--- src/rtl/seq_divider_pkg.sv ---
// Shared types for the sequential restoring divider.
package seq_divider_pkg;

    typedef enum logic [1:0] {
        IDLE = 2'd0,
        SKIP = 2'd1,
        ITER = 2'd2,
        DONE = 2'd3
    } div_state_t;

endpackage

--- src/rtl/seq_divider_lzc.sv ---
// Leading-zero counter: number of zero bits above the most significant one (W when in is zero).
module leading_zero_count #(
    parameter int W = 4
) (
    input  logic [W-1:0]             in,
    output logic [$clog2(W+1)-1:0]   count
);

    localparam int CW = $clog2(W + 1);

    // Ascending scan so the highest set bit overwrites any lower one.
    always_comb begin
        count = CW'(W);
        for (int i = 0; i < W; i++) begin
            if (in[i]) begin
                count = CW'(W - 1 - i);
            end
        end
    end

endmodule

--- src/rtl/seq_divider.sv ---
// Sequential unsigned restoring divider, one quotient bit per cycle after a
// single-cycle skip over the dividend's leading zeros.
//
//   state | meaning
//   IDLE  | waiting for start
//   SKIP  | normalise dividend, load iteration count
//   ITER  | one restoring step per cycle
//   DONE  | result presented, done pulse; accepts a new start
module seq_divider
    import seq_divider_pkg::*;
#(
    parameter int W = 4
) (
    input  logic         clk,
    input  logic         rstN,
    input  logic         start,
    input  logic [W-1:0] dividend,
    input  logic [W-1:0] divisor,
    output logic [W-1:0] quotient,
    output logic [W-1:0] remainder,
    output logic         busy,
    output logic         done,
    output logic         div_by_zero
);

    localparam int CW = $clog2(W + 1);

    div_state_t    state;
    logic [W-1:0]  d_reg;
    logic [W-1:0]  v_reg;
    logic [W-1:0]  q_reg;
    logic [W-1:0]  r_reg;
    logic [CW-1:0] cnt;
    logic [CW-1:0] lz;

    logic [W:0]    t;
    logic          ge;
    logic [W-1:0]  r_sub;
    logic [W-1:0]  r_next;
    logic [W-1:0]  q_next;

    leading_zero_count #(.W(W)) u_lzc (
        .in    (d_reg),
        .count (lz)
    );

    // R < V always, so the difference fits in W bits and the carry-out can be dropped.
    assign t      = {r_reg, d_reg[W-1]};
    assign ge     = (t >= {1'b0, v_reg});
    assign r_sub  = t[W-1:0] - v_reg;
    assign r_next = ge ? r_sub : t[W-1:0];
    assign q_next = {q_reg[W-2:0], ge};

    always_ff @(posedge clk or negedge rstN) begin
        if (!rstN) begin
            state       <= IDLE;
            d_reg       <= '0;
            v_reg       <= '0;
            q_reg       <= '0;
            r_reg       <= '0;
            cnt         <= '0;
            quotient    <= '0;
            remainder   <= '0;
            busy        <= 1'b0;
            done        <= 1'b0;
            div_by_zero <= 1'b0;
        end else begin
            done <= 1'b0;
            case (state)
                IDLE, DONE: begin
                    busy  <= 1'b0;
                    state <= IDLE;
                    if (start) begin
                        d_reg       <= dividend;
                        v_reg       <= divisor;
                        q_reg       <= '0;
                        r_reg       <= '0;
                        div_by_zero <= 1'b0;
                        if (divisor == '0) begin
                            state       <= DONE;
                            quotient    <= '1;
                            remainder   <= dividend;
                            div_by_zero <= 1'b1;
                            done        <= 1'b1;
                        end else begin
                            state <= SKIP;
                            busy  <= 1'b1;
                        end
                    end
                end
                SKIP: begin
                    d_reg <= d_reg << lz;
                    cnt   <= CW'(W) - lz;
                    if (d_reg == '0) begin
                        state     <= DONE;
                        quotient  <= q_reg;
                        remainder <= r_reg;
                        busy      <= 1'b0;
                        done      <= 1'b1;
                    end else begin
                        state <= ITER;
                        busy  <= 1'b1;
                    end
                end
                ITER: begin
                    r_reg <= r_next;
                    q_reg <= q_next;
                    d_reg <= d_reg << 1;
                    cnt   <= cnt - CW'(1);
                    if (cnt == CW'(1)) begin
                        state     <= DONE;
                        quotient  <= q_next;
                        remainder <= r_next;
                        busy      <= 1'b0;
                        done      <= 1'b1;
                    end else begin
                        busy <= 1'b1;
                    end
                end
                default: begin
                    state <= IDLE;
                    busy  <= 1'b0;
                end
            endcase
        end
    end

endmodule

--- config.mk ---
export PLATFORM = ihp-sg13g2
export DESIGN_NAME = seq_divider
export DESIGN_NICKNAME = d
export VERILOG_FILES = /design/src/rtl/seq_divider_pkg.sv /design/src/rtl/seq_divider_lzc.sv /design/src/rtl/seq_divider.sv
export SDC_FILE = /design/constraint.sdc
export NUM_CORES = 1
export LEC_CHECK = 0
export ABC_CLOCK_PERIOD_IN_PS = 3300
export BUFFER_PORTS_ARGS = -buffer_cell sg13g2_buf_2
export CAP_MARGIN = 20
export CORE_AREA = 18 18 98 101
export DETAILED_ROUTE_END_ITERATION = 12
export DIE_AREA = 0 0 116 119
export PLACE_DENSITY_LB_ADDON = 0.1
export SYNTH_ARGS = -nofsm -noshare
export SYNTH_HDL_FRONTEND = slang
export SYNTH_SLANG_ARGS = --single-unit
--- constraint.sdc ---
create_clock -name clk -period 3.3 [get_ports clk]
set_input_delay 0.495 -clock clk [delete_from_list [all_inputs] [get_ports clk]]
set_output_delay 0.495 -clock clk [all_outputs]
set_load 0.01 [all_outputs]
--- ihp-sg13g2_excerpts/config.mk ---
# Excerpt of ihp-sg13g2/config.mk
# The design's config.mk overrides what is set with ?=.
export DONT_USE_CELLS += \
sg13g2_lgcp_1 \
sg13g2_sighold \
sg13g2_slgcp_1 \
sg13g2_dfrbp_2
export IO_PLACER_V ?= Metal2
export IO_PLACER_H ?= Metal3
export MIN_ROUTING_LAYER    ?= Metal2
export MAX_ROUTING_LAYER    ?= Metal5
--- ihp-sg13g2_excerpts/tech.lef ---
# Excerpt of ihp-sg13g2/lef/sg13g2_tech.lef
LAYER Metal1
  TYPE ROUTING ;
  DIRECTION HORIZONTAL ;
  PITCH 0.42 ;
  WIDTH 0.16 ;
END Metal1
LAYER Metal2
  TYPE ROUTING ;
  DIRECTION VERTICAL ;
  PITCH 0.48 ;
  WIDTH 0.20 ;
END Metal2
LAYER Metal3
  TYPE ROUTING ;
  DIRECTION HORIZONTAL ;
  PITCH 0.42 ;
  WIDTH 0.20 ;
END Metal3
LAYER Metal4
  TYPE ROUTING ;
  DIRECTION VERTICAL ;
  PITCH 0.48 ;
  WIDTH 0.20 ;
END Metal4
LAYER Metal5
  TYPE ROUTING ;
  DIRECTION HORIZONTAL ;
  PITCH 0.42 ;
  WIDTH 0.20 ;
END Metal5
# Excerpt of ihp-sg13g2/lef/sg13g2_stdcell.lef
SITE CoreSite
  CLASS CORE ;
  SIZE 0.48 BY 3.78 ;
END CoreSite
--- ihp-sg13g2_excerpts/setRC.tcl ---
# Excerpt of ihp-sg13g2/setRC.tcl
# Resistance in kohm and capacitance in pF, per um of wire. Final timing uses extracted values instead.
set_layer_rc -layer Metal2 -resistance 2.53519E-03 -capacitance 1.69121E-04
set_layer_rc -layer Metal3 -resistance 1.54329E-03 -capacitance 1.82832E-04
set_layer_rc -layer Metal4 -resistance 6.31424E-04 -capacitance 1.66454E-04
set_layer_rc -layer Metal5 -resistance 6.84051E-04 -capacitance 8.57431E-05
set_wire_rc -signal -resistance 2.07259E-03 -capacitance 1.73072E-04
set_wire_rc -clock -resistance 2.48603E-03 -capacitance 1.44812E-04
--- ihp-sg13g2_excerpts/cells.lib ---
/* An excerpt, not the whole library; the values are those that the flow read. It holds, for a
   selection of cell families, the type with the most total area after synthesis of run 1. It also
   covers part of the worst setup path after layout of run 1. Delay tables are given for some arcs
   of that path, cut to the rows and columns near its slews and loads. Of an arc's conditions, only
   those that set its delay on the path are kept. Everything else is left out. */
/* ihp-sg13g2/lib/sg13g2_stdcell_typ_1p20V_25C.lib */
library (sg13g2_stdcell_typ_1p20V_25C) {
  delay_model : table_lookup;
  capacitive_load_unit (1,pf);
  leakage_power_unit : "1pW";
  time_unit : "1ns";
  voltage_unit : "1V";
  nom_temperature : 25;
  nom_voltage : 1.2;
  operating_conditions (sg13g2_stdcell_typ_1p20V_25C) {
    process : 1;
    temperature : 25;
    voltage : 1.2;
  }
  lu_table_template (TIMING_DELAY_7x7ds1) {
    variable_1 : input_net_transition;
    variable_2 : total_output_net_capacitance;
  }
  cell (sg13g2_a21o_1) {
    area : 12.7008;
    pin (X) {
      direction : "output";
      function : "((A1*A2)+B1)";
      timing () {
        related_pin : "B1";
        timing_sense : positive_unate;
        timing_type : combinational;
        when : "(A1 * !A2)";
        cell_rise (TIMING_DELAY_7x7ds1) {
          index_1 ("0.0966, 0.174");
          index_2 ("0.001, 0.0234");
          values ( \
            "0.0869486, 0.154797", \
            "0.1082, 0.178382" \
          );
        }
      }
    }
    pin (A1) {
      direction : "input";
      capacitance : 0.00271758;
    }
    pin (A2) {
      direction : "input";
      capacitance : 0.00280734;
    }
    pin (B1) {
      direction : "input";
      capacitance : 0.00263163;
    }
  }
  cell (sg13g2_a21oi_1) {
    area : 9.072;
    pin (Y) {
      direction : "output";
      function : "!((A1*A2)+B1)";
      timing () {
        related_pin : "B1";
        timing_sense : negative_unate;
        timing_type : combinational;
        when : "(A1 * !A2)";
        cell_fall (TIMING_DELAY_7x7ds1) {
          index_1 ("0.0186, 0.0966");
          index_2 ("0.001, 0.0234, 0.039");
          values ( \
            "0.0222611, 0.0743531, 0.10908", \
            "0.0440485, 0.120523, 0.158282" \
          );
        }
      }
    }
    pin (A1) {
      direction : "input";
      capacitance : 0.00301392;
    }
    pin (A2) {
      direction : "input";
      capacitance : 0.00304949;
    }
    pin (B1) {
      direction : "input";
      capacitance : 0.00287829;
    }
  }
  cell (sg13g2_a22oi_1) {
    area : 10.8486;
    cell_leakage_power : 138.865;
    pin (Y) {
      direction : "output";
      function : "!((A1*A2)+(B1*B2))";
    }
    pin (A1) {
      direction : "input";
      capacitance : 0.00310361;
    }
    pin (A2) {
      direction : "input";
      capacitance : 0.00309569;
    }
    pin (B1) {
      direction : "input";
      capacitance : 0.00303787;
    }
    pin (B2) {
      direction : "input";
      capacitance : 0.00301539;
    }
  }
  cell (sg13g2_buf_1) {
    area : 7.2576;
    pin (X) {
      direction : "output";
      function : "A";
      timing () {
        related_pin : "A";
        timing_sense : positive_unate;
        timing_type : combinational;
        cell_rise (TIMING_DELAY_7x7ds1) {
          index_1 ("0.0186, 0.0966, 0.174, 0.3294");
          index_2 ("0.0234, 0.039");
          values ( \
            "0.115315, 0.158891", \
            "0.149228, 0.192875", \
            "0.170779, 0.214343", \
            "0.202704, 0.246186" \
          );
        }
      }
    }
    pin (A) {
      direction : "input";
      capacitance : 0.00226339;
    }
  }
  cell (sg13g2_dfrbpq_1) {
    area : 48.9888;
    cell_leakage_power : 510.516;
    pin (Q) {
      direction : "output";
      function : "IQ";
      timing () {
        related_pin : "CLK";
        timing_sense : non_unate;
        timing_type : rising_edge;
        cell_rise (TIMING_DELAY_7x7ds1) {
          index_1 ("0.0186, 0.0966");
          index_2 ("0.0234, 0.039");
          values ( \
            "0.221556, 0.264872", \
            "0.259702, 0.303134" \
          );
        }
      }
    }
    pin (CLK) {
      direction : "input";
      capacitance : 0.00276968;
    }
    pin (D) {
      direction : "input";
      capacitance : 0.00141962;
    }
    pin (RESET_B) {
      direction : "input";
      capacitance : 0.00508666;
    }
    ff (IQ,IQN) {
      clear : "RESET_B'";
      clocked_on : "CLK";
      next_state : "D";
    }
  }
  cell (sg13g2_mux2_1) {
    area : 18.144;
    cell_leakage_power : 246.339;
    pin (X) {
      direction : "output";
      function : "(!S*A0)+(S*A1)";
    }
    pin (A0) {
      direction : "input";
      capacitance : 0.00278055;
    }
    pin (A1) {
      direction : "input";
      capacitance : 0.00288461;
    }
    pin (S) {
      direction : "input";
      capacitance : 0.00505031;
    }
  }
  cell (sg13g2_nand2_1) {
    area : 7.2576;
    cell_leakage_power : 81.2456;
    pin (Y) {
      direction : "output";
      function : "!(A*B)";
    }
    pin (A) {
      direction : "input";
      capacitance : 0.00288593;
    }
    pin (B) {
      direction : "input";
      capacitance : 0.00297812;
    }
  }
  cell (sg13g2_nand2b_2) {
    area : 14.5152;
    pin (Y) {
      direction : "output";
      function : "!(!A_N*B)";
      timing () {
        related_pin : "A_N";
        timing_sense : positive_unate;
        timing_type : combinational;
        cell_rise (TIMING_DELAY_7x7ds1) {
          index_1 ("0.0186, 0.0966, 0.174");
          index_2 ("0.001, 0.0468");
          values ( \
            "0.0679004, 0.13623", \
            "0.107314, 0.176272", \
            "0.133942, 0.204032" \
          );
        }
      }
    }
    pin (A_N) {
      direction : "input";
      capacitance : 0.00219968;
    }
    pin (B) {
      direction : "input";
      capacitance : 0.00561566;
    }
  }
  cell (sg13g2_o21ai_1) {
    area : 9.072;
    cell_leakage_power : 126.64;
    pin (Y) {
      direction : "output";
      function : "!((A1+A2)*B1)";
    }
    pin (A1) {
      direction : "input";
      capacitance : 0.00337155;
    }
    pin (A2) {
      direction : "input";
      capacitance : 0.0033406;
    }
    pin (B1) {
      direction : "input";
      capacitance : 0.00320963;
    }
  }
  cell (sg13g2_or2_1) {
    area : 9.072;
    pin (X) {
      direction : "output";
      function : "(A+B)";
      timing () {
        related_pin : "A";
        timing_sense : positive_unate;
        timing_type : combinational;
        cell_fall (TIMING_DELAY_7x7ds1) {
          index_1 ("0.0186, 0.0966");
          index_2 ("0.001, 0.0234, 0.039");
          values ( \
            "0.0927283, 0.157376, 0.193404", \
            "0.122088, 0.187558, 0.223618" \
          );
        }
      }
    }
    pin (A) {
      direction : "input";
      capacitance : 0.00246875;
    }
    pin (B) {
      direction : "input";
      capacitance : 0.00229712;
    }
  }
}
# Word level (Yosys, flattened, before mapping)
# Cells that the tools add are included.
# Widths: inputs -> output; s select.
dict set report totals {
  reg_bits 32
  inputBits 11
  out_inout_bits 11
  wordCells 69
}
dict set report classes {
  add_sub_neg 3
  order_cmp 1
  eq_ne 8
  n_shift 1
  mux 36
  reduce_logical 9
}
# cell count
set ops {}
lappend ops {{$mux 4} 11}
lappend ops {{$pmux 4 s3} 3}
lappend ops {{$pmux 4 s2} 2}
lappend ops {{$mux 3} 4}
lappend ops {{$mux 1} 9}
lappend ops {{$logic_not 4->1} 2}
lappend ops {{$ne 2x2->1 const B} 4}
lappend ops {{$mux 2} 3}
lappend ops {{$pmux 1 s3} 2}
lappend ops {{$pmux 2 s3} 1}
lappend ops {{$pmux 3 s2} 1}
lappend ops {{$ge 5x4->1} 1}
lappend ops {{$eq 2x2->1 const B} 2}
lappend ops {{$reduce_and 2->1} 2}
lappend ops {{$reduce_and 4->1} 1}
lappend ops {{$reduce_bool 2->1} 2}
lappend ops {{$shl 4x3->4} 1}
lappend ops {{$sub 4x4->4} 1}
lappend ops {{$eq 3x1->1 const B} 1}
lappend ops {{$sub 3x1->3 const B} 1}
lappend ops {{$sub 3x3->3 const A} 1}
lappend ops {{$eq 2x1->1 const B} 1}
lappend ops {{$logic_not 2->1} 1}
lappend ops {{$reduce_or 2->1} 1}

# Depth between registers and ports, before layout
# Gate-level depths: netlist of run 1.
dict set report depth {
  ltp_word 6
  ltp_mapped 9
  mapped_depth_nobuf 6
}

# Modules after synthesis
# Synthesis of run 1 repeated with hierarchy kept, for this count alone.
dict set report unflattened {
  hier_cells 253
  hier_area_um2 3710.1
}
# mod n_inst cells_per_inst area_each_um2 seq_area_each_um2
set by_module_without_submodules {}
lappend by_module_without_submodules {seq_divider 1 247 3643.0 1567.6}
lappend by_module_without_submodules {leading_zero_count 1 6 67.1 0.0}

# Worst setup path after synthesis of run 1
# OpenSTA, ideal clock, no wires.
dict set report synth_path {
  path_type {input-to-reg}
  startpoint {in divisor[2]}
  endpoint {reg quotient[1]}
  setup_ps 118
  t_arrival_ps 1136
  required_ps 3182
  path_slack_ps 2046
  path_stages 5
  path_buffers 1
  path_cell_list {nor4_2 > a21oi_1 > or2_2 > buf_8 > mux2_1}
}
dict set report synth_between {
  elab_chain_len 3
}
# element line
set synth_rtl {}
lappend synth_rtl {{start, declared} seq_divider.sv:18} ;# input logic [W-1:0] divisor,
lappend synth_rtl {{$logic_not 4->1} seq_divider.sv:79} ;# if (divisor == '0) begin
lappend synth_rtl {{$ne 2x2->1 (no line)} -}
lappend synth_rtl {{$reduce_and 4->1 (no line)} -}
lappend synth_rtl {{end signal, assigned} seq_divider.sv:96} ;# quotient <= q_reg;
lappend synth_rtl {{end signal, assigned} seq_divider.sv:112} ;# quotient <= q_next;
lappend synth_rtl {{end, declared} seq_divider.sv:19} ;# output logic [W-1:0] quotient,
# Every way passes these cells.
# A chain may end at the register's enable or synchronous reset.

# Worst setup path in the final report of run 1
dict set report layout_path {
  startpoint {reg state[1]}
  endpoint {reg quotient[0]}
}
dict set report layout_between {
  elab_chain_len 4
  word_cells_on_any_way 11
  cone_classes {eq/ne: 7; mux: 1; reduce/logical: 3}
}
# element line
set layout_rtl {}
lappend layout_rtl {{start, declared} seq_divider.sv:28} ;# div_state_t state;
lappend layout_rtl {{start signal, assigned} seq_divider.sv:56} ;# state <= IDLE;
lappend layout_rtl {{start signal, assigned} seq_divider.sv:72} ;# state <= IDLE;
lappend layout_rtl {{start signal, assigned} seq_divider.sv:80} ;# state <= DONE;
lappend layout_rtl {{$eq 2x2->1 / $logic_not 2->1 (equally long branches)} seq_divider.sv:69} ;# case (state)
lappend layout_rtl {{$reduce_or 2->1} seq_divider.sv:69}
lappend layout_rtl {{$ne 2x2->1 (no line)} -}
lappend layout_rtl {{$reduce_and 4->1 (no line)} -}
# Parallel ways exist; a longest one is shown, timed or not.

# The excerpt's cells in the synthesized netlist of run 1
# lib_cell count area_um2
set synth_cells_by_type {}
lappend synth_cells_by_type {dfrbpq_1 32 1567.6}
lappend synth_cells_by_type {mux2_1 11 199.6}
lappend synth_cells_by_type {o21ai_1 19 172.4}
lappend synth_cells_by_type {a22oi_1 13 141.0}
lappend synth_cells_by_type {nand2_1 19 137.9}
lappend synth_cells_by_type {a21oi_1 13 117.9}
lappend synth_cells_by_type {a21o_1 4 50.8}
lappend synth_cells_by_type {buf_1 4 29.0}
lappend synth_cells_by_type {nand2b_2 2 29.0}
lappend synth_cells_by_type {or2_1 2 18.1}
lappend synth_cells_by_type {{types not in the excerpt (23)} 91 954.4}
lappend synth_cells_by_type {total 210 3417.8}

# Cell delays on the worst setup path of the routed design of run 1
# With extracted wires. A load is pins plus wire; the timer also models wire resistance, so a delay can differ from the table's value at that load.
dict set report layout_path_start {
  path_type {reg-to-reg}
  launch_clock_arrival_ns 0.2200
}
# lib_cell arc edges wire_delay_in_ns input_transition_ns load_cap_pF cell_delay_ns
set layout_path_arcs {}
lappend layout_path_arcs {dfrbpq_1 CLK->Q rise->rise 0.0000 0.0367 0.0339 0.2593}
lappend layout_path_arcs {buf_1 A->X rise->rise 0.0007 0.1429 0.0350 0.1945}
lappend layout_path_arcs {nand2b_2 A_N->Y rise->rise 0.0002 0.1486 0.0240 0.1601}
lappend layout_path_arcs {a21oi_1 B1->Y rise->fall 0.0002 0.0735 0.0068 0.0554}
lappend layout_path_arcs {or2_1 A->X fall->fall 0.0000 0.0717 0.0121 0.1448}
lappend layout_path_arcs {or2_2 B->X fall->fall 0.0002 0.0536 0.0264 0.1728}
lappend layout_path_arcs {buf_1 A->X fall->fall 0.0006 0.0673 0.0386 0.1629}
lappend layout_path_arcs {a221oi_1 C1->Y fall->rise 0.0003 0.1245 0.0036 0.1172}
lappend layout_path_arcs {a21o_1 B1->X rise->rise 0.0000 0.1186 0.0022 0.0965}
dict set report layout_path_end {
  t_arrival_ns 1.5857
  required_ns 3.4084
  path_slack_ns 1.8228
}

==> results of run 1 <==
==> kinds of logic after synthesis <==
group / count (synthesis) / share of synthesized area
DFF: 32 / 0.459
AOI/OAI and AO/OA: 56 / 0.171
and+or+nand+nor: 74 / 0.206
xor gates and xnor gates: 5 / 0.0212
buffers and inverters: 31 / 0.0791
muxes: 12 / 0.0642
==> critical path, cell delays in order (launching register included) <==
cell and delay (ns):
dfrbpq_1 0.26, buf_1 0.19, nand2b_2 0.16, a21oi_1 0.06, or2_1 0.14, or2_2 0.17, buf_1 0.16, a221oi_1 0.12
a21o_1 0.10
==> per-stage QoR <==
stage / hold slack [ns] / std cells / area, µm² / utilization / worst slack, ns
floorplan: 0.273 / 210 / 3420 / - / 2.05
global placement: 0.291 / 237 / 3570 / 0.564 / 1.77
detailed placement: 0.291 / 237 / 3570 / 0.564 / 1.76
CTS: 0.303 / 246 / 3700 / 0.584 / 1.84
global route: 0.324 / 246 / 3700 / 0.584 / 1.71
finish: 0.301 / 246 / 3700 / 0.584 / 1.82
==> cell type report <==
type                    instances  area, µm²
flip-flops and latches         32       1570
repair buffers                 35        292
multi-input cells             147       1580
clock buffers                   9        131
fillers                       350       2630
inverters                      23        125
==> routing by layer <==
| metal | vias up | wire length, µm |
|---|---|---|
| Metal2 | 761 | 3250 |
| Metal3 | 33 | 2840 |
| Metal5 | - | 0 |
| Metal1 | 827 | - |
| Metal4 | 0 | 138 |
==> layout by cell type (no fill, tap or decap), types with 3 or more instances in the layout <==
| cell | instances |
|---|---|
| nor2b_2 | 4 |
| nand3_1 | 6 |
| buf_2 | 21 |
| buf_1 | 14 |
| mux2_1 | 11 |
| o21ai_1 | 19 |
| xnor2_1 | 5 |
| a21o_1 | 4 |
| a221oi_1 | 6 |
| buf_4 | 9 |
| nor2b_1 | 4 |
| a21oi_1 | 13 |
| dfrbpq_1 | 32 |
| nand2b_1 | 5 |
| a22oi_1 | 13 |
| inv_1 | 23 |
| nand2_1 | 19 |
| nor2_1 | 13 |
| nand3b_1 | 3 |
| nor3_1 | 5 |
==> power groups by stage <==
stage | logic, mW | clock network (mW) | registers, mW
floorplan | 0.628 | 0 | 0.874
global placement | 0.736 | 0 | 0.891
detailed placement | 0.750 | 0 | 0.898
CTS | 0.758 | 0.196 | 0.893
global route | 0.847 | 0.212 | 0.908
finish | 0.759 | 0.193 | 0.893
==> worst min path at each step <==
stage	to	slack (ns)	cells after the start
after floorplan	q_reg[0]	0.27	2
after global placement	q_reg[0]	0.29	2
after detailed placement	remainder[1]	0.29	2
after CTS	remainder[1]	0.30	2
after global routing	remainder[3]	0.32	2
final	remainder[1]	0.30	2
==> results.md, run 1 <==
* Outcome: finished clean
* Hold Buf Count CTS at 0
* R2R Path Start: state[1]
* RR Endpoint: quotient[0]
* Syn nets at ~220
* Initial Util at 0.540
* Rows at 21
* DIE HEIGHT at 119 µm
* CTS buffer count at 9
* Final Total Pwr at 1.85 mW
* Clock Root Buffer: buf_4
* Leak at 182 nW
* Max-cap violations at 0
* Post-layout net count at 259
* Cell Int Power at 1.23 mW
* Global route total overflow at 0
* Setup repair bufs after CTS at 0
* Worst Path Arrival at 1.59 ns
* Gr busiest metal: Metal2
* DRC viols at 0
* GR Layer Usage Metal4 at 0
* CP Class: reg -> reg
* Number of DRC markers in iteration 0 at 97
* Area of the mapped netlist at 3420 µm²
* Post-Route WL at ~6200 µm
* #FFs+latches synth at 32
* Fin crit share at 0.448
* CP endpoint: quotient[0]
* Drt via density at around 6.6
* Cells after Synth at 210
* Max-slew violations at 0
* Register area share after synthesis at 0.459
* Vias in the first global route at 1668
* Top FF cell, synth: dfrbpq_1
* Fin crit period at 1.48 ns
* Clock Latency Late Sink at 0.23 ns
* Avg Cell Area, Syn at approximately 16 µm²
* Crit start category: flip-flop
* Slew margin rel. at 0.894
* Max Freq at 0.677 GHz
* Clock buffer depth at 2
* Critical Path End Type: flip-flop
* H-tree depth at 3
* Net Sw Power at 0.610 mW
* Clk pwr share at 0.104
* GPL Wtd Cong at 0.471
* Initial antenna violation count at 0
* Reg power frac at 0.484
* First-pass GRT wire length at slightly above 10000 µm
* Worst Clk Skew at around 0.0076 ns
* N_diodes at 0
* Fin Setup TNS at 0 ns
* Post-synth top area share at 0.459
* Final hold vios at 0
* P&R area growth vs syn at 8.12%
* Grt Metal2 use at 0.176
* WL/cell at 25.3 µm
* Tap Count at 0
* Logic gate share of total power at 0.412
* I/O Buffers at 21
* Max-fanout violation count at 0
* Die width at 116 µm
* IO Count at 22
* HPWL after DPL at 4700 µm
* Worst Tran Pin Value at 0.265 ns
* CTS sink cnt at 32
* Dominant cell by count in the synthesized netlist: dfrbpq_1
* Endpoints failing setup at 0
* Synth area leader: dfrbpq_1
* Pre-Repair DR Iteration Count at 4
* Worst vdd ir at slightly above 3 mV
* Die area at 13800 µm²
* GRT Overall Usage at 0.0666
* Reg2Reg Depth at 8
* CTS tree: built
* Power Dens Cells at 499 nW/µm²
* Share of layout cells above drive strength 1 at 0.179
* Sw Ratio at 0.331
* Global Route Metal3 Usage at 0.102
* Synth area leaders: dfrbpq_1, mux2_1, o21ai_1
* Worst-path fanout max at 8
* Largest net degree at the start of global routing at 9
* Hold crit path type: reg -> reg
* Most frequent cells after synthesis: dfrbpq_1, inv_1, nand2_1, o21ai_1
* CORE AREA at 6330 µm²
* Unrepaired setup endpoints after global routing: no
* Critical path launch point: state[1]
* Via count at 1621
* HP Start: remainder[1]
* Cell variety after synth at 33
* Antenna viol nets, final at 0
* Clock input transition at the sequential cells of the worst setup and hold paths at roughly 0.04 ns
* Worst reg2reg setup slack at between 1.5 and 2 ns
* CTS resizes at 0
* Yosys Warn Count at 1
* Crit path required time at 3.41 ns
Note: power is estimated with default switching activity, not from simulation.
==> run 2, diff against run 1 <==
ABC_CLOCK_PERIOD_IN_PS = 1300   (was 3300)
CORE_AREA = 18 18 100 103   (was 18 18 98 101)
DIE_AREA = 0 0 118 121   (was 0 0 116 119)
clock period = 1.3 ns   (was 3.3 ns; I/O delays follow)
==> run 2 against run 1 <==
Compared with the run above:
- setup slack got worse by 1.7 ns
- combinational power grew to 2.7 times the previous value
- die area up 3.4%
- fmax rose by 20%
- cell area grew 2.3%
- sequential power rose to 2.5 times the previous value
- largest cell class unchanged
- largest power group unchanged
==> results.md, run 2 (synthesis gave the netlist of run 1 again) <==
* Fin crit share at 0.944
* Worst Path Arrival at roughly 1.3 ns
* Top delay family on crit path: simple AND/OR/NAND/NOR gates
* Via count at 1678
* CORE AREA at around 6800 µm²
* Post-Route WL at 6570 µm
* Outcome: finished clean
* Clock input transition at the sequential cells of the worst setup and hold paths at approximately 0.040 ns
* Tap Count at 0
* WL/cell at 25.6 µm
* Leading cell type in the layout, fill and taps excluded: dfrbpq_1
* Post-layout net count at 270
* HPWL after DPL at 4940 µm
* CP cell instances: nand2b_2 -> a21oi_1 -> or2_1 -> or2_2 -> buf_1 -> mux2_1
* Final hold vios at 0
* CP bufs+invs at 1
* Antenna viol nets, final at 0
* Worst Clk Skew at 0.00883 ns
* Clock Root Buffer: buf_4
* Post-Layout Cell Count at 257
* Die area at 14300 µm²
* CTS buffer count at 9
* Slew margin rel. at 0.904
* Clock buffer depth at 2
* CTS tree: built
* Max-cap violations at 0
* Endpoints failing setup at 0
* Clock Latency Late Sink at 0.22 ns
* Pre-Repair DR Iteration Count at 4
* Global route total overflow at 0
* IO Count at 22
* Initial Util at 0.504
* Hold crit path type: in -> reg
* CP Class: reg -> reg
* GPL Wtd Cong at 0.458
* Rows at 22
* Placed cells at 241
* Hold Buf Count CTS at 0
* Crit path required time at 1.40 ns
* Share of layout cells above drive strength 1 at 0.183
* Vias in the first global route at 1691
* Crit start category: flip-flop
* CP max stage cell: dfrbpq_1
* # fillers at between 400 and 500
* Initial antenna violation count at 0
* I/O Buffers at 21
* Max Freq at 0.815 GHz
* H-tree depth at 3
* Die width at 118 µm
* Most frequent cells in the layout: dfrbpq_1, inv_1, buf_2, buf_1
* Critical Path End Type: flip-flop
* Unrepaired setup endpoints after global routing: no
* DRC viols at 0
* Number of DRC markers in iteration 0 at about 160
* Largest net degree at the start of global routing at 9
* Worst Tran Pin Value at 0.240 ns
* GRT Overall Usage at 0.0680
* Worst vdd ir at 7.30 mV
* N_diodes at 0
* CTS sink cnt at 32
* Fin crit period at 1.23 ns
* Max-fanout violation count at 0
* Leak at 198 nW
* Power Dens Cells at 1270 nW/µm²
* Fin Setup TNS at 0 ns
* Worst-path fanout max at 7
* Drt via density at 6.53
* Crit path largest cell delay at 0.24 ns
* First-pass GRT wire length at 10500 µm
* P&R area growth vs syn at 10.6%
* DIE HEIGHT at between 100 and 150 µm
* Max-slew violations at 0
[run 2: cell count changes in the layout (fill, tap and decap cells not counted), sizes merged]
| cell | delta |
|---|---|
| buf | +11 |
[run 2: per-layer routing]
layer / vias up / GRT usage / wire length, µm
Metal1: 852 / - / -
Metal2: 771 / 0.182 / 3450
Metal3: 53 / 0.101 / 2810
Metal4: 2 / 0.00104 / 313
Metal5: - / 0 / 1
[run 2: report_power, final]
group / internal (mW) / total (mW) / switching, mW
clock: 0.253 / 0.480 / 0.228
combinational: 0.964 / 2.07 / 1.11
sequential: 1.99 / 2.24 / 0.252
[run 2: worst register-to-register path: stages (launching register included)]
cell      delay [ns]
dfrbpq_1        0.24
nand2b_2        0.17
a21oi_1         0.12
or2_1           0.13
or2_2           0.12
buf_1           0.14
mux2_1          0.18
[run 2: metrics by stage]
step,utilization,worst slack (ns),total power [mW],area [µm²],hold slack [ns]
floorplan,-,0.178,3.81,3420,0.273
global placement,0.530,0.123,4.17,3600,0.286
detailed placement,0.530,0.108,4.23,3600,0.293
CTS,0.549,0.0888,4.73,3730,0.170
global route,0.557,0.00121,5.12,3780,0.157
finish,0.557,0.0730,4.79,3780,0.182
[run 2: what timing repair did]
action	CTS	global route
setup buffers	0	7
resized for setup	0	1
setup endpoints to repair	0	3
hold endpoints to repair	0	0
[run 2: path summary, 6_finish.rpt]
check	slack, ns	start	end	depth (start not counted)
setup / recovery	0.07	state[1]	quotient[1]	6
hold / removal	0.18	divisor[3]	v_reg[3]	2
setup reg to reg	0.07	state[1]	quotient[1]	6
hold reg to reg	0.30	remainder[3]	remainder[3]	2
max in group asynchronous	0.77	rstN	q_reg[2]	2
min in group asynchronous	0.22	rstN	r_reg[0]	1
[run 2: layout make-up]
cell class | instances | area, µm² | share of cell area
inverters | 23 | 125 | 0.0331
flip-flops and latches | 32 | 1570 | 0.415
clock buffers | 9 | 131 | 0.0345
repair buffers | 46 | 376 | 0.0993
multi-input cells | 147 | 1580 | 0.418
==> run 3, diff against run 2 <==
CORE_AREA = 18 18 103 106   (was 18 18 100 103)
DIE_AREA = 0 0 121 124   (was 0 0 118 121)
SYNTH_HIERARCHICAL = 1   (was not set)
==> run 3 against run 2 <==
Compared with the run above:
- wire length up 6.6%
- worst hold slack got worse by 0.0021 ns
- register-to-register slack better by 0.02 ns
- clock power decreased by 1%
- synthesized area rose by 8.5%
- critical path type unchanged
- power grew 5.1%
- highest routed layer is now Metal4
- sequential share of layout area shrank 4.4 points
- critical endpoint is now remainder[0]
==> results.md, run 3 <==
* Antenna viol nets, final at 0
* IO Count at 22
* HPWL after DPL at roughly 5500 µm
* Crit path largest cell delay at ~0.24 ns
* Hold crit path type: in -> reg
* Worst vdd ir at roughly 11 mV
* Worst Tran Pin Value at 0.256 ns
* Initial antenna violation count at 0
* Leading cell type in the layout, fill and taps excluded: buf_1
* GRT Overall Usage at 0.0699
* Most frequent cells after synthesis: dfrbpq_1, inv_1, nand2_1, o21ai_1, a21oi_1
* Clock Root Buffer: buf_4
* Global route total overflow at 0
* #FFs+latches synth at 32
* Crit start category: flip-flop
* Largest net degree at the start of global routing at 9
* Register area share after synthesis at 0.423
* Clock input transition at the sequential cells of the worst setup and hold paths at ~0.04 ns
* Initial Util at 0.505
* Vias in the first global route at 1940
* Syn nets at 264
* Post-Layout Cell Count at 309
* Worst reg2reg setup slack at around 0.09 ns
* Max-slew violations at 0
* CORE AREA at about 7300 µm²
* Top delay family on crit path: simple AND/OR/NAND/NOR gates
* RR Endpoint: remainder[0]
* R2R Path Start: v_reg[0]
* Worst Path Arrival at between 1 and 1.5 ns
* Max Freq at 0.827 GHz
* Worst-path fanout max at 6
* Critical Path End Type: flip-flop
* CTS tree: built
* Post-layout net count at 322
* P&R area growth vs syn at 14.4%
* Fin crit share at 0.930
* GPL Wtd Cong at 0.452
* Drt via density at 6.20
* Worst Clk Skew at 0.00491 ns
* Top FF cell, synth: dfrbpq_1
* CTS buffer count at 9
* Cells after Synth at 253
* Die width at roughly 120 µm
* Dominant cell by count in the synthesized netlist: dfrbpq_1
* Tap Count at 0
* First-pass GRT wire length at 11800 µm
* Post-synth top area share at 0.423
* Power Dens Cells at 1190 nW/µm²
* CP Class: reg -> reg
* Synth area leader: dfrbpq_1
* Max-cap violations at 0
* Leak at 209 nW
* Synth area leaders: dfrbpq_1, o21ai_1, a21oi_1
* Yosys Warn Count at 4
* Fin crit period at 1.21 ns
* Reg2Reg Depth at 7
* Via count at between 1500 and 2000
* Crit path required time at roughly 1.4 ns
* Avg Cell Area, Syn at around 15 µm²
* Max-fanout violation count at 0
* Post-Route WL at between 7000 and 8000 µm
* CTS sink cnt at 32
* CP Depth at 7
* CP bufs+invs at 1
* Pre-Repair DR Iteration Count at 4
* Clock Latency Late Sink at 0.22 ns
* Final hold vios at 0
* # fillers at 445
* Number of DRC markers in iteration 0 at 93
* Worst hold endpoint: v_reg[1]
* N_diodes at 0
* CP max stage cell: dfrbpq_1
* Slew margin rel. at 0.898
* Area of the mapped netlist at 3710 µm²
* DIE HEIGHT at 124 µm
* Endpoints failing setup at 0
* HP Start: divisor[1]
* Cell variety after synth at 31
* Fin Setup TNS at 0 ns
* Clock buffer depth at 2
* Hold Buf Count CTS at 0
* CP cell instances: nand3b_1 -> buf_1 -> nand3_1 -> o21ai_1 -> nor2_2 -> mux2_1 -> a22oi_1
* Placed cells at about 300
* DRC viols at 0
* Outcome: finished clean
* Die area at 15000 µm²
* I/O Buffers at 21
* WL/cell at between 20 and 25 µm
* Rows at 23
* Most frequent cells in the layout: buf_1, dfrbpq_1, inv_1
* Share of layout cells above drive strength 1 at 0.175
* H-tree depth at 3
* Hold depth at 2
[run 3: changes by cell type after synthesis, sizes merged, moves of 4 or more]
cell and change:
a21oi +10, nand2 +7, o21ai +6, a21o +5
a22oi -4, inv +4, mux2 -4, nor2 +4
nor3 +4
[run 3: timing repair]
item,in CTS,in global routing
setup endpoints to repair,0,8
setup buffers,0,2
resized for setup,0,7
[run 3: cells by family (layout without fill, tap and decap cells)]
| group | count (synthesis) | after routing | synth area share |
|---|---|---|---|
| AO/OA/AOI/OAI | 75 | 75 | 0.214 |
| XOR/XNOR | 7 | 7 | 0.0274 |
| buffers and inverters | 37 | 93 | 0.0690 |
| flip-flops | 32 | 32 | 0.423 |
| multiplexers | 8 | 8 | 0.0391 |
| AND/OR/NAND/NOR | 94 | 94 | 0.228 |
[run 3: final cells by class]
cell class / instances / area, µm² / share of cell area
Clock buffer: 9 / 131 / 0.0308
Inverter: 27 / 149 / 0.0351
Multi-Input combinational cell: 184 / 1920 / 0.452
Sequential cell: 32 / 1570 / 0.371
Timing Repair Buffer: 57 / 474 / 0.112
[run 3: report_power, final]
group	total [mW]	switching, mW	internal [mW]
clock network	0.474	0.222	0.252
registers	2.24	0.266	1.97
logic	2.32	1.31	1.01
[run 3: metrics by stage]
step / power, mW / hold slack (ns) / setup slack, ns / area (µm²) / util
floorplan: 3.84 / 0.273 / 0.116 / 3710 / -
global placement: 4.47 / 0.289 / 0.0707 / 4060 / 0.553
detailed placement: 4.50 / 0.288 / 0.0421 / 4060 / 0.553
CTS: 4.99 / 0.167 / 0.0648 / 4190 / 0.571
global route: 5.44 / 0.159 / -0.000978 / 4240 / 0.578
finish: 5.03 / 0.180 / 0.0905 / 4240 / 0.578
[run 3: worst max path at each step]
stage,start,to,slack [ns]
4_1_cts,d_reg[0],d_reg[3],0.06
3_5_place_dp,divisor[2],remainder[1],0.04
3_3_place_gp,divisor[2],remainder[3],0.07
6_report,v_reg[0],remainder[0],0.09
5_1_grt,v_reg[0],remainder[0],-0.001
2_1_floorplan,d_reg[0],d_reg[2],0.12
[run 3: layer usage]
layer   share of wire  global-route usage  routed length (µm)  up-vias
Metal1              -                   -                   -     1019
Metal2           0.56               0.183                3930      870
Metal3           0.43               0.104                2980       28
Metal4          0.013                   0                  93        0
Metal5              0                   0                   0        -
